[src/rtl/adder_pipe_mc_if.sv]
// Request/result handshake bundle for the multi-channel add/sub/accumulate engine.
// The slave modport is the engine; the master modport is the producer/consumer side.
interface adder_pipe_mc_if #(
  parameter int WIDTH = 32,
  parameter int CHW   = 2
);
  logic             i_valid;
  logic             o_ready;
  logic [1:0]       i_op;
  logic [CHW-1:0]   i_ch;
  logic [WIDTH-1:0] i_a;
  logic [WIDTH-1:0] i_b;
  logic             o_valid;
  logic             i_ready;
  logic [WIDTH-1:0] o_a;
  logic [CHW-1:0]   o_ch;
  logic             o_ovf;
  logic             o_err;

  modport slave (
    input  i_valid, i_op, i_ch, i_a, i_b, i_ready,
    output o_ready, o_valid, o_a, o_ch, o_ovf, o_err
  );

  modport master (
    output i_valid, i_op, i_ch, i_a, i_b, i_ready,
    input  o_ready, o_valid, o_a, o_ch, o_ovf, o_err
  );
endinterface

[src/rtl/adder_pipe_mc.sv]
// Two-stage signed add/sub/accumulate engine with per-channel accumulators.
// S1 holds the request; the result is computed on the S1->S2 move and S2 drives the output.
module adder_pipe_mc #(
  parameter int  WIDTH    = 32,
  parameter int  N_CH     = 4,
  parameter int  SATURATE = 0,
  localparam int CHW      = (N_CH > 1) ? $clog2(N_CH) : 1
) (
  input  logic             i_clk,
  input  logic             i_arst_n,
  adder_pipe_mc_if.slave   bus
);
  localparam logic [CHW:0]     N_CH_W  = (CHW+1)'(N_CH);
  localparam logic [WIDTH-1:0] SAT_MAX = {1'b0, {(WIDTH-1){1'b1}}};
  localparam logic [WIDTH-1:0] SAT_MIN = {1'b1, {(WIDTH-1){1'b0}}};

  logic             s1_v_reg;
  logic [1:0]       s1_op_reg;
  logic [CHW-1:0]   s1_ch_reg;
  logic [WIDTH-1:0] s1_a_reg;
  logic [WIDTH-1:0] s1_b_reg;

  logic             s2_v_reg;
  logic [WIDTH-1:0] s2_a_reg;
  logic [CHW-1:0]   s2_ch_reg;
  logic             s2_ovf_reg;
  logic             s2_err_reg;

  logic             s2_load;
  logic             s1_adv;
  logic             ready;

  logic [WIDTH-1:0] acc_q [N_CH];
  logic [WIDTH-1:0] acc_cur;
  logic [WIDTH:0]   sum_x;
  logic             ch_ok;
  logic             ovf_raw;
  logic [WIDTH-1:0] res_sat;
  logic [WIDTH-1:0] res_a_next;
  logic             res_ovf_next;
  logic             res_err_next;
  logic [WIDTH-1:0] acc_next;

  assign s2_load = !s2_v_reg | bus.i_ready;
  assign s1_adv  = s1_v_reg & s2_load;
  // Held low while reset is asserted so nothing is accepted until release.
  assign ready   = i_arst_n & (!s1_v_reg | s2_load);

  assign bus.o_ready = ready;
  assign bus.o_valid = s2_v_reg;
  assign bus.o_a     = s2_a_reg;
  assign bus.o_ch    = s2_ch_reg;
  assign bus.o_ovf   = s2_ovf_reg;
  assign bus.o_err   = s2_err_reg;

  always_comb begin
    ch_ok        = ({1'b0, s1_ch_reg} < N_CH_W);
    acc_cur      = '0;
    for (int k = 0; k < N_CH; k++) begin
      if (s1_ch_reg == CHW'(k)) acc_cur = acc_q[k];
    end
    unique case (s1_op_reg)
      2'b00:   sum_x = {s1_a_reg[WIDTH-1], s1_a_reg} + {s1_b_reg[WIDTH-1], s1_b_reg};
      2'b01:   sum_x = {s1_a_reg[WIDTH-1], s1_a_reg} - {s1_b_reg[WIDTH-1], s1_b_reg};
      2'b10:   sum_x = {acc_cur[WIDTH-1], acc_cur} + {s1_a_reg[WIDTH-1], s1_a_reg};
      default: sum_x = {acc_cur[WIDTH-1], acc_cur};
    endcase
    // The extra top bit disagrees with the sign bit exactly when the result overflows.
    ovf_raw = (s1_op_reg != 2'b11) && (sum_x[WIDTH] != sum_x[WIDTH-1]);
    if (SATURATE != 0 && ovf_raw) begin
      res_sat = sum_x[WIDTH] ? SAT_MIN : SAT_MAX;
    end else begin
      res_sat = sum_x[WIDTH-1:0];
    end
    res_err_next = s1_op_reg[1] && !ch_ok;
    res_a_next   = res_err_next ? '0 : res_sat;
    res_ovf_next = ovf_raw && !res_err_next;
    acc_next     = (s1_op_reg == 2'b10) ? res_sat : '0;
  end

  genvar gi;
  generate
    for (gi = 0; gi < N_CH; gi++) begin : g_acc
      logic [WIDTH-1:0] acc_reg;
      always_ff @(posedge i_clk or negedge i_arst_n) begin
        if (!i_arst_n) begin
          acc_reg <= '0;
        end else if (s1_adv && s1_op_reg[1] && s1_ch_reg == CHW'(gi)) begin
          acc_reg <= acc_next;
        end
      end
      assign acc_q[gi] = acc_reg;
    end
  endgenerate

  always_ff @(posedge i_clk or negedge i_arst_n) begin
    if (!i_arst_n) begin
      s1_v_reg  <= 1'b0;
      s1_op_reg <= '0;
      s1_ch_reg <= '0;
      s1_a_reg  <= '0;
      s1_b_reg  <= '0;
    end else if (ready) begin
      s1_v_reg <= bus.i_valid;
      if (bus.i_valid) begin
        s1_op_reg <= bus.i_op;
        s1_ch_reg <= bus.i_ch;
        s1_a_reg  <= bus.i_a;
        s1_b_reg  <= bus.i_b;
      end
    end
  end

  always_ff @(posedge i_clk or negedge i_arst_n) begin
    if (!i_arst_n) begin
      s2_v_reg   <= 1'b0;
      s2_a_reg   <= '0;
      s2_ch_reg  <= '0;
      s2_ovf_reg <= 1'b0;
      s2_err_reg <= 1'b0;
    end else if (s2_load) begin
      s2_v_reg <= s1_v_reg;
      if (s1_v_reg) begin
        s2_a_reg   <= res_a_next;
        s2_ch_reg  <= s1_ch_reg;
        s2_ovf_reg <= res_ovf_next;
        s2_err_reg <= res_err_next;
      end
    end
  end
endmodule

[src/flat_wrapper.sv]
// flat-port wrapper written by rule: the top's interface ports become plain ports
module adder_pipe_mc_flat 
#(
  parameter int  WIDTH    = 32,
  parameter int  N_CH     = 4,
  parameter int  SATURATE = 0,
  localparam int CHW      = (N_CH > 1) ? $clog2(N_CH) : 1
)
  (i_clk, i_arst_n, bus_i_valid, bus_i_op, bus_i_ch, bus_i_a, bus_i_b, bus_i_ready, bus_o_ready, bus_o_valid, bus_o_a, bus_o_ch, bus_o_ovf, bus_o_err);
  adder_pipe_mc_if #(.WIDTH(WIDTH), .CHW(2)) bus_i ();
  input  logic i_clk;
  input  logic i_arst_n;
  input wire logic [$bits(bus_i.i_valid)-1:0] bus_i_valid;
  input wire logic [$bits(bus_i.i_op)-1:0] bus_i_op;
  input wire logic [$bits(bus_i.i_ch)-1:0] bus_i_ch;
  input wire logic [$bits(bus_i.i_a)-1:0] bus_i_a;
  input wire logic [$bits(bus_i.i_b)-1:0] bus_i_b;
  input wire logic [$bits(bus_i.i_ready)-1:0] bus_i_ready;
  output wire logic [$bits(bus_i.o_ready)-1:0] bus_o_ready;
  output wire logic [$bits(bus_i.o_valid)-1:0] bus_o_valid;
  output wire logic [$bits(bus_i.o_a)-1:0] bus_o_a;
  output wire logic [$bits(bus_i.o_ch)-1:0] bus_o_ch;
  output wire logic [$bits(bus_i.o_ovf)-1:0] bus_o_ovf;
  output wire logic [$bits(bus_i.o_err)-1:0] bus_o_err;
  assign bus_i.i_valid = bus_i_valid;
  assign bus_i.i_op = bus_i_op;
  assign bus_i.i_ch = bus_i_ch;
  assign bus_i.i_a = bus_i_a;
  assign bus_i.i_b = bus_i_b;
  assign bus_i.i_ready = bus_i_ready;
  assign bus_o_ready = bus_i.o_ready;
  assign bus_o_valid = bus_i.o_valid;
  assign bus_o_a = bus_i.o_a;
  assign bus_o_ch = bus_i.o_ch;
  assign bus_o_ovf = bus_i.o_ovf;
  assign bus_o_err = bus_i.o_err;
  adder_pipe_mc #(.WIDTH(WIDTH), .N_CH(N_CH), .SATURATE(SATURATE)) u_core (.i_clk(i_clk), .i_arst_n(i_arst_n), .bus(bus_i));
endmodule
[config.mk]
export PLATFORM = ihp-sg13g2
export DESIGN_NAME = adder_pipe_mc_flat
export DESIGN_NICKNAME = d
export VERILOG_FILES = /design/src/rtl/adder_pipe_mc_if.sv /design/src/rtl/adder_pipe_mc.sv /design/src/flat_wrapper.sv
export SDC_FILE = /design/constraint.sdc
export NUM_CORES = 1
export LEC_CHECK = 0
export BUFFER_PORTS_ARGS = -buffer_cell sg13g2_buf_4
export CORE_ASPECT_RATIO = 0.6
export CORE_UTILIZATION = 35
export CTS_BUF_LIST = sg13g2_buf_2 sg13g2_buf_4 sg13g2_buf_8
export DETAILED_ROUTE_END_ITERATION = 10
export PLACE_DENSITY = 0.59
export SLEW_MARGIN = 20
export SYNTH_ARGS = -nofsm -noshare
export SYNTH_HDL_FRONTEND = slang
export SYNTH_SLANG_ARGS = --single-unit
[constraint.sdc]
create_clock -name i_clk -period 3 [get_ports i_clk]
set_input_delay 0.6 -clock i_clk [delete_from_list [all_inputs] [get_ports i_clk]]
set_output_delay 0.6 -clock i_clk [all_outputs]
set_load 0.005 [all_outputs]
==> summary.txt, run 1 <==
Hold path
  – Sink of the worst hold path: u_core.bus.o_a[0]
  – HP Class: flip-flop to flip-flop
  – Hold path start: u_core.bus.o_a[0]
  – Hold Path Depth: 2

STA
  – Crit path time final: between 3 and 4 ns
  – Final worst slack: -0.4303 ns
  – RSZ-0062 raised after global routing: yes
  – Relative slew slack: about 80%
  – Slew Viols, Final: 0
  – Setup violators final: 58
  – Least-Margin Pin Slew: 0.5589 ns
  – Final setup skew: 0.01782 ns
  – Max-fanout violation count: 0
  – Endpoints failing hold: 0
  – FMAX: between 200 and 300 MHz
  – Final Cycle Share: 114.3%

Layout
  – Synthesis-to-finish area growth: 19.52%
  – Largest register FFs: between 100 and 150
  – Filler cells: around 4000
  – Nets: approximately 1800
  – Antenna cells: 0
  – Post-Layout Cell Count: 1725
  – Core Util, Final: a little over two fifths
  – Share of post-route cells with drive strength above 1: 16.70%

Floorplan
  – Chip height: around 240 um
  – N_taps: 0
  – Die width: 376.0 um
  – Core ar.: slightly below 70000 sq um
  – # rows: 53
  – Initial Util: a little over a third
  – I/O pin total: 110
  – Die area: around 90000 sq um

Critical path
  – Critical Path RT: 3.15 ns
  – CP delay by family, top: simple AND/OR/NAND/NOR gates
  – Crit path capture type: flip-flop
  – Worst R2R Path Depth: 23
  – Worst reg2reg setup slack: -0.43 ns
  – CP arrival: 3.58 ns
  – Critical-path cell list: nor4_2, buf_8, nand4_1, buf_2, o21ai_1, xor2_1, o21ai_1, buf_1, nor2_1, or4_1, or4_1, a221oi_1, o21ai_1, buf_1, a21oi_2, nor3_2, o21ai_1, nor2_2, o21ai_1, xnor2_1, buf_2, nand2_2, o21ai_1
  – Crit path launch type: flip-flop
  – CP max stage cell: or4_1
  – Worst path bufs/invs: 5
  – Worst reg2reg startpoint: u_core.s1_b_reg[3]
  – Crit-path max cell delay: between 0.2 and 0.3 ns
  – Max FO, Critical Path: 4
  – CP Class: flip-flop to flip-flop
  – CP dominant cell by count: o21ai_1
  – Reg-to-Reg End: u_core.g_acc[1].acc_reg[31]

Power and ir drop
  – Sequential power share: a little under half
  – Internal Power: 0.008736 W
  – Switch share: 28.75%
  – Net Sw Power: between 0.003 and 0.004 W
  – Total Power Consumption: approximately 0.012 W
  – Pwr Density: roughly 420 nW/um^2
  – Worst vdd ir: around 18000 uV
  – Clk pwr share: between 10% and 20%
  – Lkg Pwr: approximately 2600 nW
  – Combinational share of power: a little under two fifths

Route
  – 1st-pass router iterations: 5
  – Initial DRC Count: 508
  – Remaining DRCs: 0
  – Final WL: 54.75 mm
  – Avg Vias per Cell: 6.288
  – Routed via count: around 11000
  – Routed WL per cell: 31.74 um
  – Number of nets still failing antenna checks after routing: 0

GRT
  – Metal3 Track Usage GR: 14.90%
  – Initial antenna violation count: 0
  – Vias in the first global route: 11857
  – Gr busiest metal: Metal2
  – Total grt overflow: 0
  – Metal2 GRT Util: between 15 and 20%
  – Largest net degree at the start of global routing: 9
  – First-pass GRT wire length: approximately 84 mm
  – Grt Metal4 use: 0%
  – Overall routing resource usage: 7.860%

Clock tree
  – CTS tree: done
  – H-Tree Depth: 3
  – Skew-Pair Late Insertion Delay: 0.30 ns
  – Hold_buf cts: 0
  – CTS root buf: buf_8
  – CTS Buf Count: 39
  – CTS max path bufs: 3
  – # clock sinks: about 230
  – Clock-pin slew on the worst setup and hold paths: ~0.03 ns

Logic synthesis
  – Largest area contributor in the netlist: dfrbpq_1
  – Cells after Synth: ~1300
  – Post-synthesis cell type count: 41
  – Synth Cell Area: approximately 24000 sq um
  – Synthesized Nets: 1382
  – Yosys reg bits: about 230
  – Top cell type's share of synthesized area: approximately 47%
  – Most frequent cells after synthesis: dfrbpq_1, mux2_1, nand2_1
  – Top FF cell, synth: dfrbpq_1
  – Top-count cell post-synth: dfrbpq_1
  – Syn Area/Cell: ~19 sq um
  – Post-synthesis sequential area ratio: between 40% and 50%
  – Syn. warnings: 1
  – Largest cells by area after synthesis: dfrbpq_1, mux2_1, mux4_1, o21ai_1, nand2_1

Run status
  – Failing checks: negative setup slack
  – Outcome: complete, but fails checks

Place
  – GPL Wtd Cong: 0.4674
  – Pre-CTS setup slack: -0.4702 ns
  – Port-buffer cells: 108
  – Hpwl dp: approximately 43 mm
  – Cells after DPL: 1653

Run
  – Max-cap violations: 0
[kinds of logic after synthesis]
logic type,Yosys count,synth area share [%]
buffers and inverters,146,5.699
DFF,233,46.74
and+or+nand+nor,405,14.44
muxes,249,20.87
xor gates and xnor gates,68,4.042
AOI/OAI and AO/OA,208,8.172
other,1,0.02972
[power groups by stage]
stage	Sequential [W]	Combinational [W]	Clock (W)
CTS	0.00585	0.00446	0.00187
global placement	0.00588	0.00423	0
global route	0.00592	0.00498	0.00199
finish	0.00585	0.00455	0.00186
floorplan	0.00574	0.00269	0
detailed placement	0.00589	0.00428	0
[area by class of cell]
type | instances | area (sq um) | share of cell area (%)
inverters | 31 | 170.6 | 0.5844
flip-flops and latches | 233 | 11420 | 39.12
multi-input cells | 930 | 11850 | 40.60
clock inverters | 3 | 21.77 | 0.07460
repair buffers | 486 | 4752 | 16.28
tie cells | 1 | 7.258 | 0.02487
clock buffers | 41 | 967.1 | 3.313
[worst register-to-register path, stage delays in order (launching register included)]
cell	delay (ns)
dfrbpq_1	0.18
nor4_2	0.20
buf_8	0.12
nand4_1	0.22
buf_2	0.16
o21ai_1	0.11
xor2_1	0.08
o21ai_1	0.16
buf_1	0.12
nor2_1	0.03
or4_1	0.18
or4_1	0.25
a221oi_1	0.16
o21ai_1	0.16
buf_1	0.11
a21oi_2	0.10
nor3_2	0.07
o21ai_1	0.18
nor2_2	0.11
o21ai_1	0.16
xnor2_1	0.13
buf_2	0.12
nand2_2	0.08
o21ai_1	0.10
[timing repair]
action | 4_1_cts | 5_1_grt
gates resized for setup | 37 | 25
setup buffers | 27 | 8
pin swaps | 42 | 21
endpoints found under the setup margin | 63 | 90
cloned | 0 | 0
[metrics by stage]
step,area [sq um],hold slack (ns),TNS (ns)
detailed placement,27730,0.2790,-16.18
global placement,27730,0.2731,-11.07
CTS,29060,0.2886,-13.60
finish,29190,0.2881,-13.78
global route,29190,0.3055,-30.99
floorplan,24430,0.2622,0
[cell usage in the layout, fill, tap and decap left out, types with 12 or more instances in the layout]
master and instances:
a21oi_2 22, nand2_1 112, a21oi_1 47, buf_1 307, xor2_1 16, xnor2_1 52
nor2_2 19, nand2b_1 23, nor3_1 22, mux4_1 29, buf_8 57, and2_1 18
buf_4 116, mux2_1 220, or2_1 13, dfrbpq_1 231, o21ai_1 110, buf_2 46
nand3_1 26, inv_1 32, nor2_1 85, a21o_1 12
[worst max-delay path by stage]
stage / start / end / slack [ns] / cells past startpoint
after floorplan: u_core.s1_b_reg[1] / u_core.g_acc[1].acc_reg[31] / 0.0007 / 22
after global placement: u_core.s1_b_reg[1] / u_core.bus.o_ovf / -0.39 / 23
after detailed placement: u_core.s1_b_reg[1] / u_core.g_acc[1].acc_reg[31] / -0.47 / 23
after CTS: u_core.s1_b_reg[0] / u_core.bus.o_a[25] / -0.40 / 24
after global routing: u_core.s1_b_reg[0] / u_core.g_acc[1].acc_reg[31] / -0.69 / 22
final: u_core.s1_b_reg[3] / u_core.g_acc[1].acc_reg[31] / -0.43 / 23
[routing by layer]
metal   share of wire [%]  vias up  wire (um)
Metal5               0.15        -         80
Metal4                1.3       12        724
Metal3                 52      171      28230
Metal2                 47     5067      25720
Metal1                  -     5597          -
(Power assumes the default switching activity.)
==> run 2, diff against run 1 <==
--- a/config.mk
+++ b/config.mk
@@ -10,7 +10,7 @@
 export CORE_UTILIZATION = 35
 export CTS_BUF_LIST = sg13g2_buf_2 sg13g2_buf_4 sg13g2_buf_8
 export DETAILED_ROUTE_END_ITERATION = 10
-export PLACE_DENSITY = 0.59
+export PLACE_DENSITY = 0.57
 export SLEW_MARGIN = 20
 export SYNTH_ARGS = -nofsm -noshare
 export SYNTH_HDL_FRONTEND = slang
==> constraint.sdc (replaced) <==
create_clock -name i_clk -period 3.9 [get_ports i_clk]
set_input_delay 0.78 -clock i_clk [delete_from_list [all_inputs] [get_ports i_clk]]
set_output_delay 0.78 -clock i_clk [all_outputs]
set_load 0.005 [all_outputs]
==> run 2 against run 1 <==
The flow now finishes without violations. Cell area shrank 7.5%. Sequential share of layout area increased by 3.2 points. Die area stayed put. Hold slack lost 0.0055 ns. Core utilization shrank 3.2 points. Maximum frequency is 4.6% lower. Wire length decreased by 0.74%. Flip-flop and latch count stayed put. Setup slack better by 0.73 ns. Via count is 7.7% lower.
==> summary.txt, run 2 (synthesis gave the netlist of run 1 again) <==
Run status
  – Outcome: completed

Route
  – 1st-pass router iterations: 4 (-1)
  – Metal4 wire length: 485 um (-33%)
  – Initial DRC Count: 425 (-16%)
  – Remaining DRCs: 0 (unchanged)
  – WL Metal2: 25.16 mm (-2.2%)
  – Routed WL per cell: 36.28 um (+14%)
  – Final WL: 54.34 mm (-0.74%)
  – Number of nets still failing antenna checks after routing: 0 (unchanged)
  – Metal3 wire len: 28.70 mm (+1.7%)
  – Routed via count: 10017 (-7.7%)
  – Avg Vias per Cell: 6.687 (+6.3%)

Power and ir drop
  – Lkg Pwr: 2735 nW (+4.4%)
  – Pwr Density: 329.8 nW/um^2 (-22%)
  – Worst vdd ir: 8047 uV (-56%)

Critical path
  – Worst R2R Path Depth: 20 (-13%)
  – Critical-path cell list: buf_1, buf_1, nand2b_1, nor2_1, o21ai_1, nand4_1, and2_1, or4_1, or4_1, a221oi_1, o21ai_1, o21ai_1, nand4_1, o21ai_1, nor2_2, o21ai_1, buf_2, xnor2_1, nand2_2, o21ai_1
  – CP Class: flip-flop to flip-flop
  – Crit path capture type: flip-flop
  – CP dominant cell by count: o21ai_1
  – Worst reg2reg startpoint: u_core.s1_op_reg[1]
  – Critical Path RT: 4.05 ns (+0.90 ns)
  – Setup crit start: u_core.s1_op_reg[1]
  – Crit path launch type: flip-flop
  – CP arrival: 3.74 ns (+0.16 ns)
  – CP max stage cell: or4_1
  – Crit-path max cell delay: 0.27 ns (+0.02 ns)
  – Max FO, Critical Path: 7 (+3)

Run
  – Max-cap violations: 0 (unchanged)

STA
  – Crit path time final: 3.597 ns (+0.1665 ns)
  – Slew Viols, Final: 0 (unchanged)
  – Final setup skew: 0.02315 ns (+0.005339 ns)
  – Relative slew slack: 75.94% (-1.8 points)
  – Setup violators final: 0 (-100%)
  – Final worst slack: 0.3032 ns (+0.7335 ns)
  – Final Cycle Share: 92.22% (-22 points)
  – Endpoints failing hold: 0 (unchanged)
  – FMAX: 278.0 MHz (-4.6%)
  – Max-fanout violation count: 0 (unchanged)
  – Min Hold Slack: 0.2826 ns (-0.005510 ns)
  – RSZ-0062 raised after global routing: yes
  – Least-Margin Pin Slew: 0.6032 ns (+0.04429 ns)

Floorplan
  – Die width: 376.0 um (unchanged)
  – Chip height: 239.6 um (unchanged)
  – N_taps: 0 (unchanged)
  – # rows: 53 (unchanged)
  – Die area: 90090 sq um (unchanged)
  – I/O pin total: 110 (unchanged)
  – Initial Util: 35.82% (unchanged)
  – Core ar.: 68180 sq um (unchanged)

Clock tree
  – H-Tree Depth: 3 (unchanged)
  – # clock sinks: 233 (unchanged)
  – Clock-pin slew on the worst setup and hold paths: 0.03 ns (about the same)
  – Skew-Pair Late Insertion Delay: 0.31 ns (about the same)
  – CTS Buf Count: 39 (unchanged)
  – CTS tree: done
  – CTS max path bufs: 3 (unchanged)
  – CTS root buf: buf_8

Layout
  – Nets: 1568 (-13%)
  – Filler cells: 4141 (+1.9%)
  – Multi-input gate area: 11640 sq um (-1.8%)
  – Largest register FFs: 128 (unchanged)
  – Most common cell after layout, fill and taps aside: dfrbpq_1
  – Share of post-route cells with drive strength above 1: 12.22% (-4.5 points)
  – Register area: 11410 sq um (about the same)
  – Synthesis-to-finish area growth: 10.50%
  – Most frequent cells in the layout: dfrbpq_1, mux2_1, buf_1
  – Antenna cells: 0 (unchanged)
  – Post-Layout Cell Count: 1498 (-13%)

GRT
  – Overall routing resource usage: 7.771% (-0.088 points)
  – First-pass GRT wire length: 80.97 mm (-3.2%)
  – Largest net degree at the start of global routing: 9 (unchanged)
  – Initial antenna violation count: 0 (unchanged)
  – Vias in the first global route: 10973 (-7.5%)
  – Total grt overflow: 0 (unchanged)

Place
  – Hpwl dp: 42.83 mm (-1.5%)
  – GPL Wtd Cong: 0.4638 (-0.77%)
  – Cells after DPL: 1449 (-12%)
  – Pre-CTS setup slack: 0.1707 ns (+0.6409 ns)
  – Port-buffer cells: 108 (unchanged)

Hold path
  – HP Class: flip-flop to flip-flop
  – Hold Path Depth: 2 (unchanged)
  – Hold path start: u_core.bus.o_a[26]
## run 2: cell types whose count changed in the layout (fill, tap and decap cells not counted), sizes merged
cell	delta
buf	-226
inv	-1
## run 2: per-stage QoR
step	power (W)	cell area (sq um)	TNS (ns)	util, %
3_5_place_dp	0.007434	25880	0	37.95
2_1_floorplan	0.006487	24420	0	-
5_1_grt	0.009323	26980	-0.005708	39.58
4_1_cts	0.008873	26870	0	39.40
6_report	0.008898	26980	0	39.58
3_3_place_gp	0.007416	25880	0	37.95
## run 2: path summary, 6_finish.rpt
path                                          endpoint  slack [ns]
setup / recovery           u_core.g_acc[1].acc_reg[31]        0.30
hold / removal                      u_core.bus.o_a[26]        0.28
setup reg to reg           u_core.g_acc[1].acc_reg[31]        0.30
hold reg to reg                     u_core.bus.o_a[26]        0.28
max in group asynchronous            u_core.bus.o_a[9]        1.86
min in group asynchronous  u_core.g_acc[1].acc_reg[30]        0.74
## run 2: routing by layer
metal / track usage, % / vias up / share of wire (%)
Metal4: 0 / 0 / 0.89
Metal2: 16.08 / 4763 / 46
Metal1: - / 5150 / -
Metal5: 0 / - / 0
Metal3: 14.99 / 104 / 53
## run 2: power breakdown
| part | total, W | switching, W | internal (W) |
|---|---|---|---|
| registers | 0.00454 | 0.000331 | 0.00420 |
| logic | 0.00292 | 0.00156 | 0.00136 |
| clock network | 0.00144 | 0.000661 | 0.000782 |
| total | 0.00890 | 0.00255 | 0.00634 |
## run 2: area by class of cell
class	instances	share of cell area (%)
clock buffers	41	3.584
flip-flops and latches	233	42.30
repair buffers	260	10.23
inverters	31	0.6321
tie cells	1	0.02690
clock inverters	2	0.08741
multi-input cells	930	43.13
## run 2: repair_timing
item | 4_1_cts | 5_1_grt
hold endpoints to repair | 0 | 0
gates resized for setup | 0 | 5
setup buffers | 0 | 6
endpoints found under the setup margin | 0 | 28
hold buffers | 0 | 0
## run 2: worst max-delay path, delay by kind of cell, from the launching register on
family,cells,cell delay (ns)
AO/OA/AOI/OAI,7,0.92
buffers and inverters,3,0.56
AND/OR/NAND/NOR,9,1.58
XOR/XNOR,1,0.16
flip-flops,1,0.24
==> run 3, diff against run 2 <==
--- a/config.mk
+++ b/config.mk
@@ -10,7 +10,8 @@
 export CORE_UTILIZATION = 35
 export CTS_BUF_LIST = sg13g2_buf_2 sg13g2_buf_4 sg13g2_buf_8
 export DETAILED_ROUTE_END_ITERATION = 10
-export PLACE_DENSITY = 0.57
+export HOLD_SLACK_MARGIN = 0.02
+export PLACE_DENSITY = 0.59
 export SLEW_MARGIN = 20
 export SYNTH_ARGS = -nofsm -noshare
 export SYNTH_HDL_FRONTEND = slang
==> constraint.sdc (replaced) <==
create_clock -name i_clk -period 3.3 [get_ports i_clk]
set_input_delay 0.66 -clock i_clk [delete_from_list [all_inputs] [get_ports i_clk]]
set_output_delay 0.66 -clock i_clk [all_outputs]
set_load 0.005 [all_outputs]
==> run 3 against run 2 <==
The flow now finishes with violations (negative setup slack). Core utilization rose by 1.2 points. Combinational power rose by 27%. Maximum frequency rose by 5.6%. Clock-buffer cell count did not move. Wire length fell by 1.2%. Clock power rose by 17%. Register-to-register slack got worse by 0.41 ns. Critical path type unchanged.
==> summary.txt, run 3 (synthesis gave the netlist of run 1 again) <==
Run status
  – Outcome: complete, but fails checks
  – Failing checks: negative setup slack

Layout
  – Nets: 1659 (+5.8%)
  – Share of post-route cells with drive strength above 1: 15.23% (+3.0 points)
  – Most common cell after layout, fill and taps aside: dfrbpq_1
  – Antenna cells: 0 (unchanged)
  – Core Util, Final: 40.77% (+1.2 points)
  – Largest register FFs: 128 (unchanged)
  – Filler cells: 4102 (-0.94%)
  – Post-Layout Cell Count: 1589 (+6.1%)
  – Design Area, Final: 27800 sq um (+3.0%)
  – Most frequent cells in the layout: dfrbpq_1, mux2_1, buf_1
  – Synthesis-to-finish area growth: 13.83%

Clock tree
  – Skew-Pair Late Insertion Delay: 0.30 ns (about the same)
  – CTS Buf Count: 39 (unchanged)
  – CTS tree: done
  – CTS root buf: buf_8
  – CTS max path bufs: 3 (unchanged)
  – Clock-pin slew on the worst setup and hold paths: 0.04 ns (about the same)
  – # clock sinks: 233 (unchanged)
  – H-Tree Depth: 3 (unchanged)
  – Hold_buf cts: 0 (unchanged)

Place
  – Placed Area: 26440 sq um (+2.2%)
  – Cells after DPL: 1518 (+4.8%)
  – Port-buffer cells: 108 (unchanged)
  – Hpwl dp: 42.68 mm (-0.35%)
  – GPL Wtd Cong: 0.4732 (+2.0%)

Floorplan
  – I/O pin total: 110 (unchanged)
  – N_taps: 0 (unchanged)
  – Chip height: 239.6 um (unchanged)
  – Die area: 90090 sq um (unchanged)
  – Initial Util: 35.82% (unchanged)
  – Core ar.: 68180 sq um (unchanged)
  – Die width: 376.0 um (unchanged)
  – # rows: 53 (unchanged)

Run
  – Max-cap violations: 0 (unchanged)

GRT
  – Total grt overflow: 0 (unchanged)
  – Vias in the first global route: 11346 (+3.4%)
  – Largest net degree at the start of global routing: 9 (unchanged)
  – Overall routing resource usage: 7.717% (-0.054 points)
  – First-pass GRT wire length: 81.30 mm (+0.41%)
  – Initial antenna violation count: 0 (unchanged)

Critical path
  – Worst path bufs/invs: 4 (+1)
  – CP max stage cell: nand4_1
  – CP Class: flip-flop to flip-flop
  – Crit-path max cell delay: 0.31 ns (+0.04 ns)
  – CP arrival: 3.56 ns (-0.18 ns)
  – CP delay by family, top: simple AND/OR/NAND/NOR gates
  – Critical-path cell list: nor2_1, nand4_1, buf_2, o21ai_1, xor2_1, o21ai_1, buf_2, nor2_2, or4_1, or4_1, a221oi_1, o21ai_1, buf_2, o21ai_1, nand4_1, o21ai_1, nor2_2, o21ai_1, xnor2_1, buf_2, nand2_2, o21ai_1
  – CP dominant cell by count: o21ai_1
  – Critical Path RT: 3.46 ns (-0.59 ns)
  – Max FO, Critical Path: 4 (-3)
  – Crit path launch type: flip-flop
  – Crit path capture type: flip-flop

STA
  – Final worst slack: -0.1047 ns (-0.4079 ns)
  – Slew Viols, Final: 0 (unchanged)
  – Crit path time final: 3.405 ns (-0.1921 ns)
  – Final setup skew: 0.009307 ns (-0.01385 ns)
  – Setup violators final: 16 (+16)
  – RSZ-0062 raised after global routing: yes
  – Final Cycle Share: 103.2% (+11 points)
  – Endpoints failing hold: 0 (unchanged)
  – Max-fanout violation count: 0 (unchanged)
  – FMAX: 293.7 MHz (+5.6%)
  – Least-Margin Pin Slew: 0.5413 ns (-0.06189 ns)
  – Relative slew slack: 78.41% (+2.5 points)

Route
  – 1st-pass router iterations: 5 (+1)
  – Avg Vias per Cell: 6.485 (-3.0%)
  – Final WL: 53.67 mm (-1.2%)
  – Remaining DRCs: 0 (unchanged)
  – Routed via count: 10305 (+2.9%)
  – Initial DRC Count: 449 (+5.6%)
  – Routed WL per cell: 33.78 um (-6.9%)
  – Number of nets still failing antenna checks after routing: 0 (unchanged)

Power and ir drop
  – Lkg Pwr: 2697 nW (-1.4%)
  – Worst vdd ir: 15180 uV (+89%)
  – Pwr Density: 386.4 nW/um^2 (+17%)

Hold path
  – HP Class: flip-flop to flip-flop
-- run 3: cell types whose count changed in the layout (fill, tap and decap cells not counted), sizes merged --
| cell | change |
|---|---|
| buf | +91 |
-- run 3: where the power goes --
group	total, W	switching [W]	internal, W
Combinational	0.00372	0.00193	0.00179
Sequential	0.00534	0.000365	0.00497
Clock	0.00168	0.000757	0.000923
-- run 3: final timing paths --
kind / slack (ns) / endpoint / depth (start not counted) / start
worst max-delay path: -0.10 / u_core.g_acc[0].acc_reg[31] / 22 / u_core.s1_b_reg[12]
worst min-delay path: 0.28 / u_core.g_acc[1].acc_reg[31] / 2 / u_core.g_acc[1].acc_reg[31]
worst max register to register: -0.10 / u_core.g_acc[0].acc_reg[31] / 22 / u_core.s1_b_reg[12]
worst min register to register: 0.28 / u_core.g_acc[1].acc_reg[31] / 2 / u_core.g_acc[1].acc_reg[31]
max in group asynchronous: 1.50 / u_core.s1_a_reg[3] / 6 / i_arst_n
min in group asynchronous: 0.60 / u_core.bus.o_valid / 1 / i_arst_n
-- run 3: what timing repair did --
item,in CTS,in global routing
endpoints found under the setup margin,29,58
pin swaps,16,31
cloned,0,0
setup buffers,11,19
gates resized for setup,8,29
hold endpoints to repair,0,0
-- run 3: area by class of cell --
cell class	instances	area, sq um	area share, %
inverters	31	170.6	0.6136
repair buffers	351	3464	12.46
clock inverters	2	23.59	0.08486
clock buffers	41	967.1	3.479
tie cells	1	7.258	0.02611
multi-input cells	930	11750	42.26
flip-flops and latches	233	11420	41.08
-- run 3: stage by stage --
stage / power, W / hold slack (ns) / TNS (ns) / setup slack (ns)
6_report: 0.01074 / 0.2832 / -1.325 / -0.1047
5_1_grt: 0.01131 / 0.3009 / -7.875 / -0.3360
4_1_cts: 0.01065 / 0.2861 / -0.5397 / -0.06218
3_5_place_dp: 0.008925 / 0.2774 / -2.012 / -0.1530
3_3_place_gp: 0.008877 / 0.2735 / -0.5058 / -0.09003
2_1_floorplan: 0.007666 / 0.2622 / 0 / 0.2622
-- run 3: metal layers --
metal,GRT usage (%),vias up,routed length (um)
Metal1,-,5344,-
Metal4,0,4,789
Metal2,16.50,4824,25430
Metal5,0.03011,-,64
Metal3,14.44,133,27390
-- run 3: tightest hold or removal path, cell delays in order (launching register included) --
cell and delay [ns]:
dfrbpq_1 0.18, nand2_1 0.04, o21ai_1 0.04
